[config.mk]
export PLATFORM = ihp-sg13g2
export DESIGN_NAME = image_pipe_sink_buf_flat
export DESIGN_NICKNAME = d
export VERILOG_FILES = /design/src/rtl/image_pipe_sink_buf_if.sv /design/src/rtl/image_pipe_sink_buf.sv /design/src/flat_wrapper.sv
export SDC_FILE = /design/constraint.sdc
export NUM_CORES = 1
export LEC_CHECK = 0
export ABC_CLOCK_PERIOD_IN_PS = 2500
export BUFFER_PORTS_ARGS = -buffer_cell sg13g2_buf_2
export CAP_MARGIN = 20
export CELL_PAD_IN_SITES_DETAIL_PLACEMENT = 0
export CELL_PAD_IN_SITES_GLOBAL_PLACEMENT = 2
export CORE_MARGIN = 22
export CORE_UTILIZATION = 30
export CTS_BUF_LIST = sg13g2_buf_8
export CTS_CLUSTER_DIAMETER = 50
export DETAILED_ROUTE_END_ITERATION = 10
export PLACE_DENSITY = 0.63
export SLEW_MARGIN = 20
export SYNTH_ARGS = -nofsm -noshare
export SYNTH_HDL_FRONTEND = slang
export SYNTH_SLANG_ARGS = --single-unit
[constraint.sdc]
create_clock -name clk -period 2.5 [get_ports clk]
set_clock_uncertainty 0.05 [all_clocks]
set_input_delay 0.25 -clock clk [delete_from_list [all_inputs] [get_ports clk]]
set_output_delay 0.25 -clock clk [all_outputs]
set_load 0.02 [all_outputs]
[src/rtl/image_pipe_sink_buf_if.sv]
// Stream-in / pop-out handshake bundle for the image-pipe sink buffer.
// The slave view is the buffer itself; the master view is the sender plus consumer.
interface image_pipe_sink_buf_if #(
  parameter int DW = 32
);
  logic [DW-1:0] in_data;
  logic          in_valid;
  logic          in_end;
  logic          in_busy;
  logic [DW-1:0] out_data;
  logic          out_end;
  logic          out_valid;
  logic          out_ready;

  modport slave (
    input  in_data, in_valid, in_end, out_ready,
    output in_busy, out_data, out_end, out_valid
  );

  modport master (
    output in_data, in_valid, in_end, out_ready,
    input  in_busy, out_data, out_end, out_valid
  );
endinterface

[src/rtl/image_pipe_sink_buf.sv]
// Receive-side FWFT FIFO for the image-pipe stream with advisory busy,
// sticky drop flag and per-frame accepted-word counting.
module image_pipe_sink_buf #(
  parameter int DW          = 32,
  parameter int DEPTH       = 16,
  parameter int BUSY_MARGIN = 2
) (
  input  logic                       clk,
  input  logic                       rst,
  image_pipe_sink_buf_if.slave       bus,
  output logic [$clog2(DEPTH):0]     level,
  output logic                       frame_active,
  output logic                       frame_done,
  output logic [15:0]                frame_len,
  output logic                       overflow
);
  localparam int AW = $clog2(DEPTH);
  localparam int LW = AW + 1;

  typedef enum logic {IDLE, ACTIVE} state_t;

  logic [DW:0]   mem [DEPTH];
  logic [AW:0]   wptr, rptr;
  logic          empty, full, pop, accept;
  logic [LW-1:0] level_next;
  logic          busy_q;

  state_t        state, state_n;
  logic [15:0]   cnt, cnt_n, cnt_inc, len_n;
  logic          done_n;

  // Pointers carry an extra wrap bit so full and empty are distinguishable.
  assign empty  = (wptr == rptr);
  assign full   = (wptr[AW] != rptr[AW]) && (wptr[AW-1:0] == rptr[AW-1:0]);
  assign pop    = !empty && bus.out_ready;
  assign accept = bus.in_valid && (!full || pop);

  assign level      = wptr - rptr;
  assign level_next = level + {{AW{1'b0}}, accept} - {{AW{1'b0}}, pop};

  assign bus.out_valid              = !empty;
  assign {bus.out_end, bus.out_data} = mem[rptr[AW-1:0]];
  assign bus.in_busy                = busy_q;

  always_ff @(posedge clk) begin
    if (accept) mem[wptr[AW-1:0]] <= {bus.in_end, bus.in_data};
  end

  always_ff @(posedge clk or posedge rst) begin
    if (rst) begin
      wptr     <= '0;
      rptr     <= '0;
      busy_q   <= 1'b1;
      overflow <= 1'b0;
    end else begin
      if (accept) wptr <= wptr + 1'b1;
      if (pop)    rptr <= rptr + 1'b1;
      busy_q <= (level_next >= LW'(DEPTH - BUSY_MARGIN));
      if (bus.in_valid && !accept) overflow <= 1'b1;
    end
  end

  assign cnt_inc = (cnt == 16'hFFFF) ? cnt : cnt + 16'd1;

  // Any end word closes the frame, even a dropped one; frame_len counts accepted words only.
  always_comb begin
    state_n = state;
    cnt_n   = cnt;
    len_n   = frame_len;
    done_n  = 1'b0;
    if (bus.in_valid) begin
      if (bus.in_end) begin
        done_n  = 1'b1;
        state_n = IDLE;
        if (state == ACTIVE) len_n = accept ? cnt_inc : cnt;
        else                 len_n = accept ? 16'd1 : 16'd0;
      end else if (accept) begin
        if (state == IDLE) begin
          state_n = ACTIVE;
          cnt_n   = 16'd1;
        end else begin
          cnt_n = cnt_inc;
        end
      end
    end
  end

  always_ff @(posedge clk or posedge rst) begin
    if (rst) begin
      state      <= IDLE;
      cnt        <= '0;
      frame_len  <= '0;
      frame_done <= 1'b0;
    end else begin
      state      <= state_n;
      cnt        <= cnt_n;
      frame_len  <= len_n;
      frame_done <= done_n;
    end
  end

  assign frame_active = (state == ACTIVE);
endmodule

[src/flat_wrapper.sv]
// flat-port wrapper written by rule: the top's interface ports become plain ports
module image_pipe_sink_buf_flat 
#(
  parameter int DW          = 32,
  parameter int DEPTH       = 16,
  parameter int BUSY_MARGIN = 2
)
  (clk, rst, level, frame_active, frame_done, frame_len, overflow, bus_in_data, bus_in_valid, bus_in_end, bus_out_ready, bus_in_busy, bus_out_data, bus_out_end, bus_out_valid);
  image_pipe_sink_buf_if #(.DW(DW)) bus_i ();
  input  logic clk;
  input  logic rst;
  output logic [$clog2(DEPTH):0] level;
  output logic frame_active;
  output logic frame_done;
  output logic [15:0] frame_len;
  output logic overflow;
  input wire logic [$bits(bus_i.in_data)-1:0] bus_in_data;
  input wire logic [$bits(bus_i.in_valid)-1:0] bus_in_valid;
  input wire logic [$bits(bus_i.in_end)-1:0] bus_in_end;
  input wire logic [$bits(bus_i.out_ready)-1:0] bus_out_ready;
  output wire logic [$bits(bus_i.in_busy)-1:0] bus_in_busy;
  output wire logic [$bits(bus_i.out_data)-1:0] bus_out_data;
  output wire logic [$bits(bus_i.out_end)-1:0] bus_out_end;
  output wire logic [$bits(bus_i.out_valid)-1:0] bus_out_valid;
  assign bus_i.in_data = bus_in_data;
  assign bus_i.in_valid = bus_in_valid;
  assign bus_i.in_end = bus_in_end;
  assign bus_i.out_ready = bus_out_ready;
  assign bus_in_busy = bus_i.in_busy;
  assign bus_out_data = bus_i.out_data;
  assign bus_out_end = bus_i.out_end;
  assign bus_out_valid = bus_i.out_valid;
  image_pipe_sink_buf #(.DW(DW), .DEPTH(DEPTH), .BUSY_MARGIN(BUSY_MARGIN)) u_core (.clk(clk), .rst(rst), .bus(bus_i), .level(level), .frame_active(frame_active), .frame_done(frame_done), .frame_len(frame_len), .overflow(overflow));
endmodule
==> results of run 1 <==
-- repair_timing --
action	CTS	global route
hold buffers	31	0
setup buffers	0	4
hold endpoints to repair	74	0
pin swaps	1	0
resized for setup	20	11
endpoints found under the setup margin	24	50
-- worst max-delay path by stage --
stage               slack (ps)  depth (start not counted)            from           endpoint
CTS                         10                          6  u_core.rptr[3]   u_core.mem[2][4]
global placement            80                          6  u_core.rptr[3]  u_core.mem[2][23]
finish                     220                          6  u_core.rptr[0]    bus_out_data[7]
floorplan                  910                          5  u_core.rptr[0]    bus_out_data[0]
global route                 4                          6  u_core.rptr[0]    bus_out_data[7]
detailed placement          20                          6  u_core.rptr[3]   u_core.mem[2][4]
-- sequential cells by signal, indices dropped and copies added (netlist names) --
signal	cells
u_core.mem	528
u_core.cnt	16
u_core.rptr	5
u_core.frame_done	1
u_core.frame_len	16
u_core.bus.in_busy	1
u_core.overflow	1
u_core.wptr	5
u_core.frame_active	1
-- power by group through the flow --
| stage | logic (uW) | clock network [uW] | registers [uW] |
|---|---|---|---|
| after detailed placement | 11000 | 0 | 19600 |
| after global placement | 11000 | 0 | 19500 |
| after CTS | 11100 | 7360 | 19500 |
| after floorplan | 8500 | 0 | 19000 |
| final | 10900 | 7230 | 19400 |
| after global routing | 11800 | 7740 | 19800 |
-- layer usage --
metal   vias up  global-route usage [%]  share of wire [%]  routed length [um]
Metal1     8193                       -                  -                   -
Metal2     7167                    14.3                 51               49700
Metal3       83                    11.1                 48               46700
Metal4        0                  0.0310                1.1                1090
Metal5        -                       0                  0                   0
-- metrics by stage --
stage	worst slack [ps]	area [um2]	power, uW	instances	utilization [%]
floorplan	908	53000	27500	2262	-
global placement	79.1	53100	30500	2392	32.8
detailed placement	15.5	53100	30600	2392	32.8
CTS	13.4	57600	38000	2636	35.6
global route	3.93	57600	39300	2640	35.6
finish	224	57600	37500	2640	35.6
-- layout by cell type, fill, tap and decap left out, drive strengths merged --
cell,count
nor3,6
and2,7
a221oi,4
nand2,33
mux2,531
or3,1
xnor2,13
nor4,2
or2,2
and3,3
a21oi,41
or4,1
buf,491
nor2b,5
dfrbpq,574
nand4,10
mux4,165
tiehi,528
and4,4
dlygate4sd3,31
nor2,23
inv,91
xor2,4
nand3b,1
a21o,19
o21ai,25
a22oi,3
nand2b,8
nand3,14
-- logic make-up (layout without fill, tap and decap cells) --
kind of cell / count (synthesis) / count (layout) / synth area share (%)
compound gates: 92 / 92 / 1.91
simple gates: 120 / 120 / 2.18
xor+xnor: 17 / 17 / 0.502
buf+inv: 235 / 613 / 5.77
flops: 574 / 574 / 57.2
mux: 696 / 696 / 32.4
other cells: 1 / 528 / 0.0148
-- area by class of cell --
cell class                      instances  share of cell area, %
Multi-Input combinational cell        925                   31.5
Tie cell                              528                   6.65
Clock buffer                          140                   5.73
Clock inverter                         73                   1.07
Sequential cell                       574                   48.8
Timing Repair Buffer                  382                   6.06
Inverter                               18                  0.170
==> summary.txt, run 1 <==
Worst setup path
  • Reg2reg start: u_core.rptr[3]
  • Critical path start-end classification: flip-flop to output port
  • Worst-path fanout max: 8
  • Crit path cell chain: buf_2, buf_2, buf_2, mux4_1, mux4_1, buf_2
  • Buf+Inv Stages, Crit Path: 4
  • Register-to-Register Path Depth: 8
  • CP Data Arrival Time: 1980 ps
  • Most common cell on crit path: buf_2
  • Critical Path RT: 2200 ps
  • Reg2Reg Setup Slack: 260 ps
  • Worst Setup End Kind: output port
  • Slowest-stage cell, CP: mux4_1
  • Worst r2r dst: u_core.mem[14][1]
  • Worst path top cell family by delay: buffers and inverters
  • Startpoint Class: flip-flop
  • Slowest stage delay, CP: 280 ps

Timing
  • Max_slew headroom: about four fifths
  • Max Clk Rate: approximately 440 MHz
  • Setup TNS: 0 ps
  • Post-route minimum period: 2280 ps
  • Unrepaired setup endpoints after global routing: no
  • Fin crit share: just over 90%
  • Actual slew at the worst max-slew pin: around 540 ps
  • Final Slew Violations: 0
  • Hold Fails Final Rpt: 0
  • Setup Viol. Count Final: 0
  • Hold Worst Slack: 88.5 ps
  • Pins over their fanout limit: 1

Logic synthesis
  • Top_reg_cell synth: dfrbpq_1
  • Sequential cell area fraction in the yosys report: between 50% and 60%
  • Yosys warns: 1
  • Synth Instances: approximately 1700
  • Count of cell types in the netlist: 35
  • Syn Area/Cell: 28.3 um2
  • Yosys top cell area share: ~57%
  • Leading cell type by number of instances after synthesis: dfrbpq_1
  • Synth area leader: dfrbpq_1
  • Ranking of synthesized cells by area: dfrbpq_1, mux2_1, mux4_1, buf_8, buf_1
  • Synth cell count leaders: dfrbpq_1, mux2_1, mux4_1, buf_1, buf_8
  • Seq cells post-synth: 574
  • Synthesized cell area: slightly below 50000 um2

Pwr
  • Gate power share: 28.9%
  • Psw: roughly 9000 uW
  • Part of the power in registers: between 50 and 60%
  • Leakage power: approximately 6.9 uW
  • PD cells: between 600 and 700 nW/um2
  • Clock power frac: 19.3%
  • VDD IR max: slightly above 0.006 V
  • Cell internal pwr: approximately 29000 uW
  • Switching Share: 23.5%

CTS
  • Clock sink count: 574
  • TritonCTS buffer count: roughly 120
  • H-tree lvl count: 4
  • CTS Buffer Depth: 3
  • Clk root buf: buf_8
  • CTS tree: built
  • Clock transition at the registers of the reported paths: about 30 ps
  • Worst-Skew Late Latency: approximately 400 ps

Run
  • Max-cap violations: 0

Floorplanning
  • Die Area: 201000 um2
  • Die width: 449 um
  • IO Count: between 90 and 100
  • Core ar.: roughly 160000 um2
  • Chip Height: between 400 and 500 um
  • Tapcells: 0
  • Initial Util: around 30%
  • Row count: about 110

Detailed routing
  • Via-to-Cell Ratio: just under 6
  • Routed Antenna Nets: 0
  • Vias: around 15000
  • Wire per inst: around 37 um
  • DRC errors left: 0
  • TritonRoute pass-1 iters: 4
  • Number of DRC markers in iteration 0: 540
  • Final WL: between 90000 and 100000 um

Layout
  • Area delta synth->final: 17.3%
  • Storage cell area: 28100 um2
  • Layout Nets: ~2600
  • Antenna cells: 0
  • Multi-input logic area: approximately 18000 um2
  • Fraction of layout cells with a size suffix above 1: approximately 14%
  • Fill count: about 9900

GRT
  • First-pass GRT wire length: about 140000 um
  • Vias in the first global route: about 18000
  • Largest net degree at the start of global routing: 17
  • Total GRT Usage: 6.29%
  • Grt ovf: 0
  • Initial antenna violation count: 0

Place
  • Port Buffers: 95
  • Routability cong.: 0.489
  • DPL Wire Length: 70800 um

Run status
  • Failing checks: max-fanout violations
  • Status: finished, violations left

Worst hold path
  • Hold WC Path Type: input pin to flip-flop
  • Worst hold stages: 2
  • Hold Startpoint: bus_in_data[7]
  • Hold Path Sink: u_core.mem[9][7]
No activity file was read; power rests on OpenSTA's default activity.
==> inputs of run 2 (changes only) <==
--- a/config.mk
+++ b/config.mk
@@ -12,10 +12,10 @@
 export CELL_PAD_IN_SITES_GLOBAL_PLACEMENT = 2
 export CORE_MARGIN = 22
 export CORE_UTILIZATION = 30
-export CTS_BUF_LIST = sg13g2_buf_8
 export CTS_CLUSTER_DIAMETER = 50
 export DETAILED_ROUTE_END_ITERATION = 10
 export PLACE_DENSITY = 0.63
+export SKIP_CTS_REPAIR_TIMING = 1
 export SLEW_MARGIN = 20
 export SYNTH_ARGS = -nofsm -noshare
 export SYNTH_HDL_FRONTEND = slang
==> summary.txt, run 2 (synthesis gave the netlist of run 1 again) <==
CTS
  • CTS Buffer Depth: 3
  • Worst-Skew Late Latency: around 350 ps
  • Clock transition at the registers of the reported paths: 20 ps
  • H-tree lvl count: 4
  • CTS tree: built
  • Clk root buf: buf_16
  • TritonCTS buffer count: roughly 120
  • Clock sink count: around 570

Timing
  • Hold Worst Slack: between 70 and 80 ps
  • Post-route minimum period: 2270 ps
  • Unrepaired setup endpoints after global routing: no
  • Max Clk Rate: roughly 440 MHz
  • Pins over their fanout limit: 1
  • Final Slew Violations: 0
  • Setup Viol. Count Final: 0
  • Max_slew headroom: 74.5%
  • Actual slew at the worst max-slew pin: approximately 640 ps
  • Fin crit share: about 90%
  • Hold Fails Final Rpt: 0

Detailed routing
  • Vias: around 15000
  • Final WL: between 90000 and 100000 um
  • Number of DRC markers in iteration 0: 524
  • Routed Antenna Nets: 0
  • TritonRoute pass-1 iters: 4
  • Via-to-Cell Ratio: approximately 5.9
  • Wire per inst: about 37 um
  • DRC errors left: 0

Floorplanning
  • Initial Util: about 30%
  • IO Count: 96
  • Chip Height: between 400 and 500 um
  • Die width: 449 um
  • Core ar.: ~160000 um2
  • Row count: 106
  • Die Area: between 200000 and 250000 um2
  • Tapcells: 0

Layout
  • Finished Cell Area: between 60000 and 70000 um2
  • Largest register FFs: about 530
  • Commonest cells after routing, fill and taps aside: dfrbpq_1, mux2_1, tiehi
  • Antenna cells: 0
  • Most common cell after layout, fill and taps aside: dfrbpq_1
  • Area delta synth->final: 23.0%
  • Fraction of layout cells with a size suffix above 1: 14.1%
  • Layout Nets: about 2600
  • Post-Layout Cell Count: approximately 2600

Worst setup path
  • Instance count on the critical path: 4
  • Register-to-Register Path Depth: 8
  • Critical Path RT: roughly 2200 ps
  • Worst-path fanout max: 8
  • Most common cell on crit path: buf_2
  • Slowest stage delay, CP: 550 ps
  • Worst Setup End Kind: output port
  • Critical path start-end classification: flip-flop to output port
  • Crit path cell chain: buf_2, buf_1, mux4_1, buf_2
  • Buf+Inv Stages, Crit Path: 3
  • Worst path top cell family by delay: buffers and inverters
  • Slowest-stage cell, CP: buf_1
  • CP Data Arrival Time: 1970 ps
  • Startpoint Class: flip-flop

Place
  • DPL Wire Length: roughly 70000 um
  • Port Buffers: between 90 and 100
  • Placed Instances: between 2000 and 2500
  • Routability cong.: between 0.4 and 0.5
  • Placed inst area: 53100 um2

GRT
  • Total GRT Usage: about 6.3%
  • Largest net degree at the start of global routing: 17
  • Grt ovf: 0
  • Initial antenna violation count: 0
  • First-pass GRT wire length: roughly 140000 um
  • Vias in the first global route: about 17000

Pwr
  • Total Power: 42300 uW
  • VDD IR max: 0.00894 V
  • PD cells: ~700 nW/um2
  • Leakage power: roughly 6.8 uW

Worst hold path
  • Worst hold stages: 2
  • Hold WC Path Type: input pin to flip-flop

Run
  • Max-cap violations: 0

Run status
  • Failing checks: max-fanout violations
  • Status: finished, violations left
run 2: changes by cell type in the layout (fill, tap and decap cells not counted), sizes merged:
| cell | before | now |
|---|---|---|
| inv | 91 | 83 |
| dlygate4sd3 | 31 | 15 |
| buf | 491 | 498 |
run 2: final cells by class:
class | instances | area (um2)
repair buffers | 365 | 3210
tie cells | 528 | 3830
clock inverters | 65 | 515
fillers | 9630 | 102000
flip-flops and latches | 574 | 28100
inverters | 18 | 98.0
multi-input cells | 925 | 18200
clock buffers | 148 | 6470
run 2: path summary, 6_finish.rpt:
kind | start | to | slack [ps]
min in group asynchronous | rst | u_core.cnt[3] | 230
hold reg to reg | u_core.rptr[4] | u_core.rptr[4] | 230
setup reg to reg | u_core.rptr[3] | u_core.mem[14][7] | 250
hold / removal | bus_in_data[26] | u_core.mem[3][26] | 80
max in group asynchronous | rst | u_core.wptr[1] | 1600
setup / recovery | u_core.rptr[2] | bus_out_data[1] | 230
run 2: routing by layer:
metal / vias up / wire (um) / track usage, %
Metal2: 7123 / 50600 / 14.4
Metal4: 2 / 250 / 0.00828
Metal5: - / 7 / 0
Metal1: 8166 / - / -
Metal3: 56 / 46500 / 11.0
run 2: per-stage QoR:
step	TNS [ps]	utilization [%]	setup WS [ps]
after floorplan	0	-	908
after global placement	0	32.8	79.1
after detailed placement	0	32.8	15.5
after CTS	-1830	37.1	-166
after global routing	0	37.3	7.37
final	0	37.3	225
run 2: where the power goes:
part	internal, uW	switching, uW	total, uW
Combinational	6370	4470	10800
Sequential	18000	1420	19500
Clock	8400	3580	12000
Total	32800	9460	42300
==> inputs of run 3 (changes only) <==
--- a/config.mk
+++ b/config.mk
@@ -14,7 +14,7 @@
 export CORE_UTILIZATION = 30
 export CTS_CLUSTER_DIAMETER = 50
 export DETAILED_ROUTE_END_ITERATION = 10
-export PLACE_DENSITY = 0.63
+export PLACE_DENSITY_LB_ADDON = 0.1
 export SKIP_CTS_REPAIR_TIMING = 1
 export SLEW_MARGIN = 20
 export SYNTH_ARGS = -nofsm -noshare
==> summary.txt, run 3 (synthesis gave the netlist of run 1 again) <==
Timing
  • Setup TNS: 0 ps
  • Unrepaired setup endpoints after global routing: yes
  • Setup Viol. Count Final: 0
  • Actual slew at the worst max-slew pin: 978 ps
  • Pins over their fanout limit: 1
  • Max_slew headroom: between 60% and 70%
  • Hold Worst Slack: 66.6 ps
  • Hold Fails Final Rpt: 0
  • Fin crit share: 91.3%
  • Post-route minimum period: 2280 ps
  • Final Slew Violations: 0
  • Max Clk Rate: around 440 MHz

CTS
  • Worst-Skew Late Latency: 400 ps
  • Clock sink count: roughly 570
  • CTS Buffer Depth: 4
  • H-tree lvl count: 5
  • CTS tree: built
  • Clk root buf: buf_16
  • Clock transition at the registers of the reported paths: 20 ps
  • TritonCTS buffer count: 166

Pwr
  • VDD IR max: about 0.0095 V
  • PD cells: between 700 and 800 nW/um2
  • Leakage power: slightly below 7 uW

Worst setup path
  • Worst path top cell family by delay: buffers and inverters
  • Slowest-stage cell, CP: buf_2
  • Crit path cell chain: buf_1, buf_2, buf_2, buf_2, mux4_1, mux4_1, buf_2
  • Worst-path fanout max: 8
  • CP Data Arrival Time: roughly 2000 ps
  • Reg2Reg Setup Slack: ~290 ps
  • Critical path start-end classification: flip-flop to output port
  • Worst Setup End Kind: output port
  • Most common cell on crit path: buf_2
  • Buf+Inv Stages, Crit Path: 5
  • Startpoint Class: flip-flop
  • Critical Path RT: 2200 ps
  • Slowest stage delay, CP: 230 ps

Floorplanning
  • Die width: around 450 um
  • IO Count: 96
  • Core ar.: 162000 um2
  • Row count: approximately 110
  • Chip Height: approximately 450 um
  • Tapcells: 0
  • Initial Util: a little over 30%
  • Die Area: approximately 200000 um2

Detailed routing
  • Wire per inst: 37.9 um
  • TritonRoute pass-1 iters: 4
  • Number of DRC markers in iteration 0: 528
  • Via-to-Cell Ratio: roughly 5.8
  • Final WL: between 100000 and 150000 um
  • Routed Antenna Nets: 0
  • Vias: roughly 16000
  • DRC errors left: 0

GRT
  • Initial antenna violation count: 0
  • Vias in the first global route: approximately 18000
  • Largest net degree at the start of global routing: 17
  • Total GRT Usage: under 10%
  • First-pass GRT wire length: 147000 um
  • Grt ovf: 0

Place
  • Port Buffers: 95
  • Routability cong.: just under 0.5
  • Placed inst area: approximately 53000 um2
  • DPL Wire Length: roughly 73000 um

Layout
  • Fraction of layout cells with a size suffix above 1: roughly 15%
  • Area delta synth->final: 27.6%
  • Fill count: 9538
  • Layout Nets: around 2600
  • Antenna cells: 0
  • Finished Cell Area: ~63000 um2
  • Most common cell after layout, fill and taps aside: dfrbpq_1
  • Commonest cells after routing, fill and taps aside: dfrbpq_1, mux2_1, tiehi
  • Largest register FFs: 528

Run status
  • Status: finished, violations left
  • Failing checks: max-fanout violations

Worst hold path
  • Hold WC Path Type: input pin to flip-flop

Run
  • Max-cap violations: 0
## run 3: changes by cell type in the layout (fill, tap and decap cells not counted), moves of 4 or more
cell / delta
buf_8: +8
inv_1: +14
inv_4: -9
buf_1: -17
buf_4: +6
dlygate4sd3_1: +14
buf_16: +43
inv_2: -14
buf_2: +4
## run 3: final timing paths
kind | from | to | cells past startpoint
worst max-delay path | u_core.rptr[1] | bus_out_data[17] | 7
worst min-delay path | bus_in_end | u_core.mem[13][32] | 2
worst max register to register | u_core.rptr[0] | u_core.mem[2][25] | 6
worst min register to register | u_core.frame_len[12] | u_core.frame_len[12] | 2
max in group asynchronous | rst | u_core.rptr[4] | 4
min in group asynchronous | rst | u_core.cnt[5] | 2
## run 3: area by class of cell
type	instances	area (um2)	area share, %
repair buffers	371	3420	5.45
tie cells	528	3830	6.11
flip-flops and latches	574	28100	44.9
inverters	18	98.0	0.156
multi-input cells	925	18200	29.0
clock buffers	200	8640	13.8
clock inverters	56	392	0.625
## run 3: power breakdown
part           switching (uW)  internal, uW  total, uW
combinational            4430          6410      10800
sequential               1390         18000      19400
clock                    4100         11100      15200
## run 3: routing by layer
layer   track usage (%)  wire, um
Metal4                0       356
Metal2             14.5     50500
Metal5                0         0
Metal3             11.9     50400
## run 3: per-stage QoR
stage	cells	utilization [%]	worst slack (ps)	power [uW]
after detailed placement	2387	32.8	111	30600
after CTS	2643	38.4	-339	46000
after global placement	2387	32.8	134	30600
after floorplan	2262	-	908	27500
after global routing	2672	38.7	-4.16	47400
final	2672	38.7	218	45500
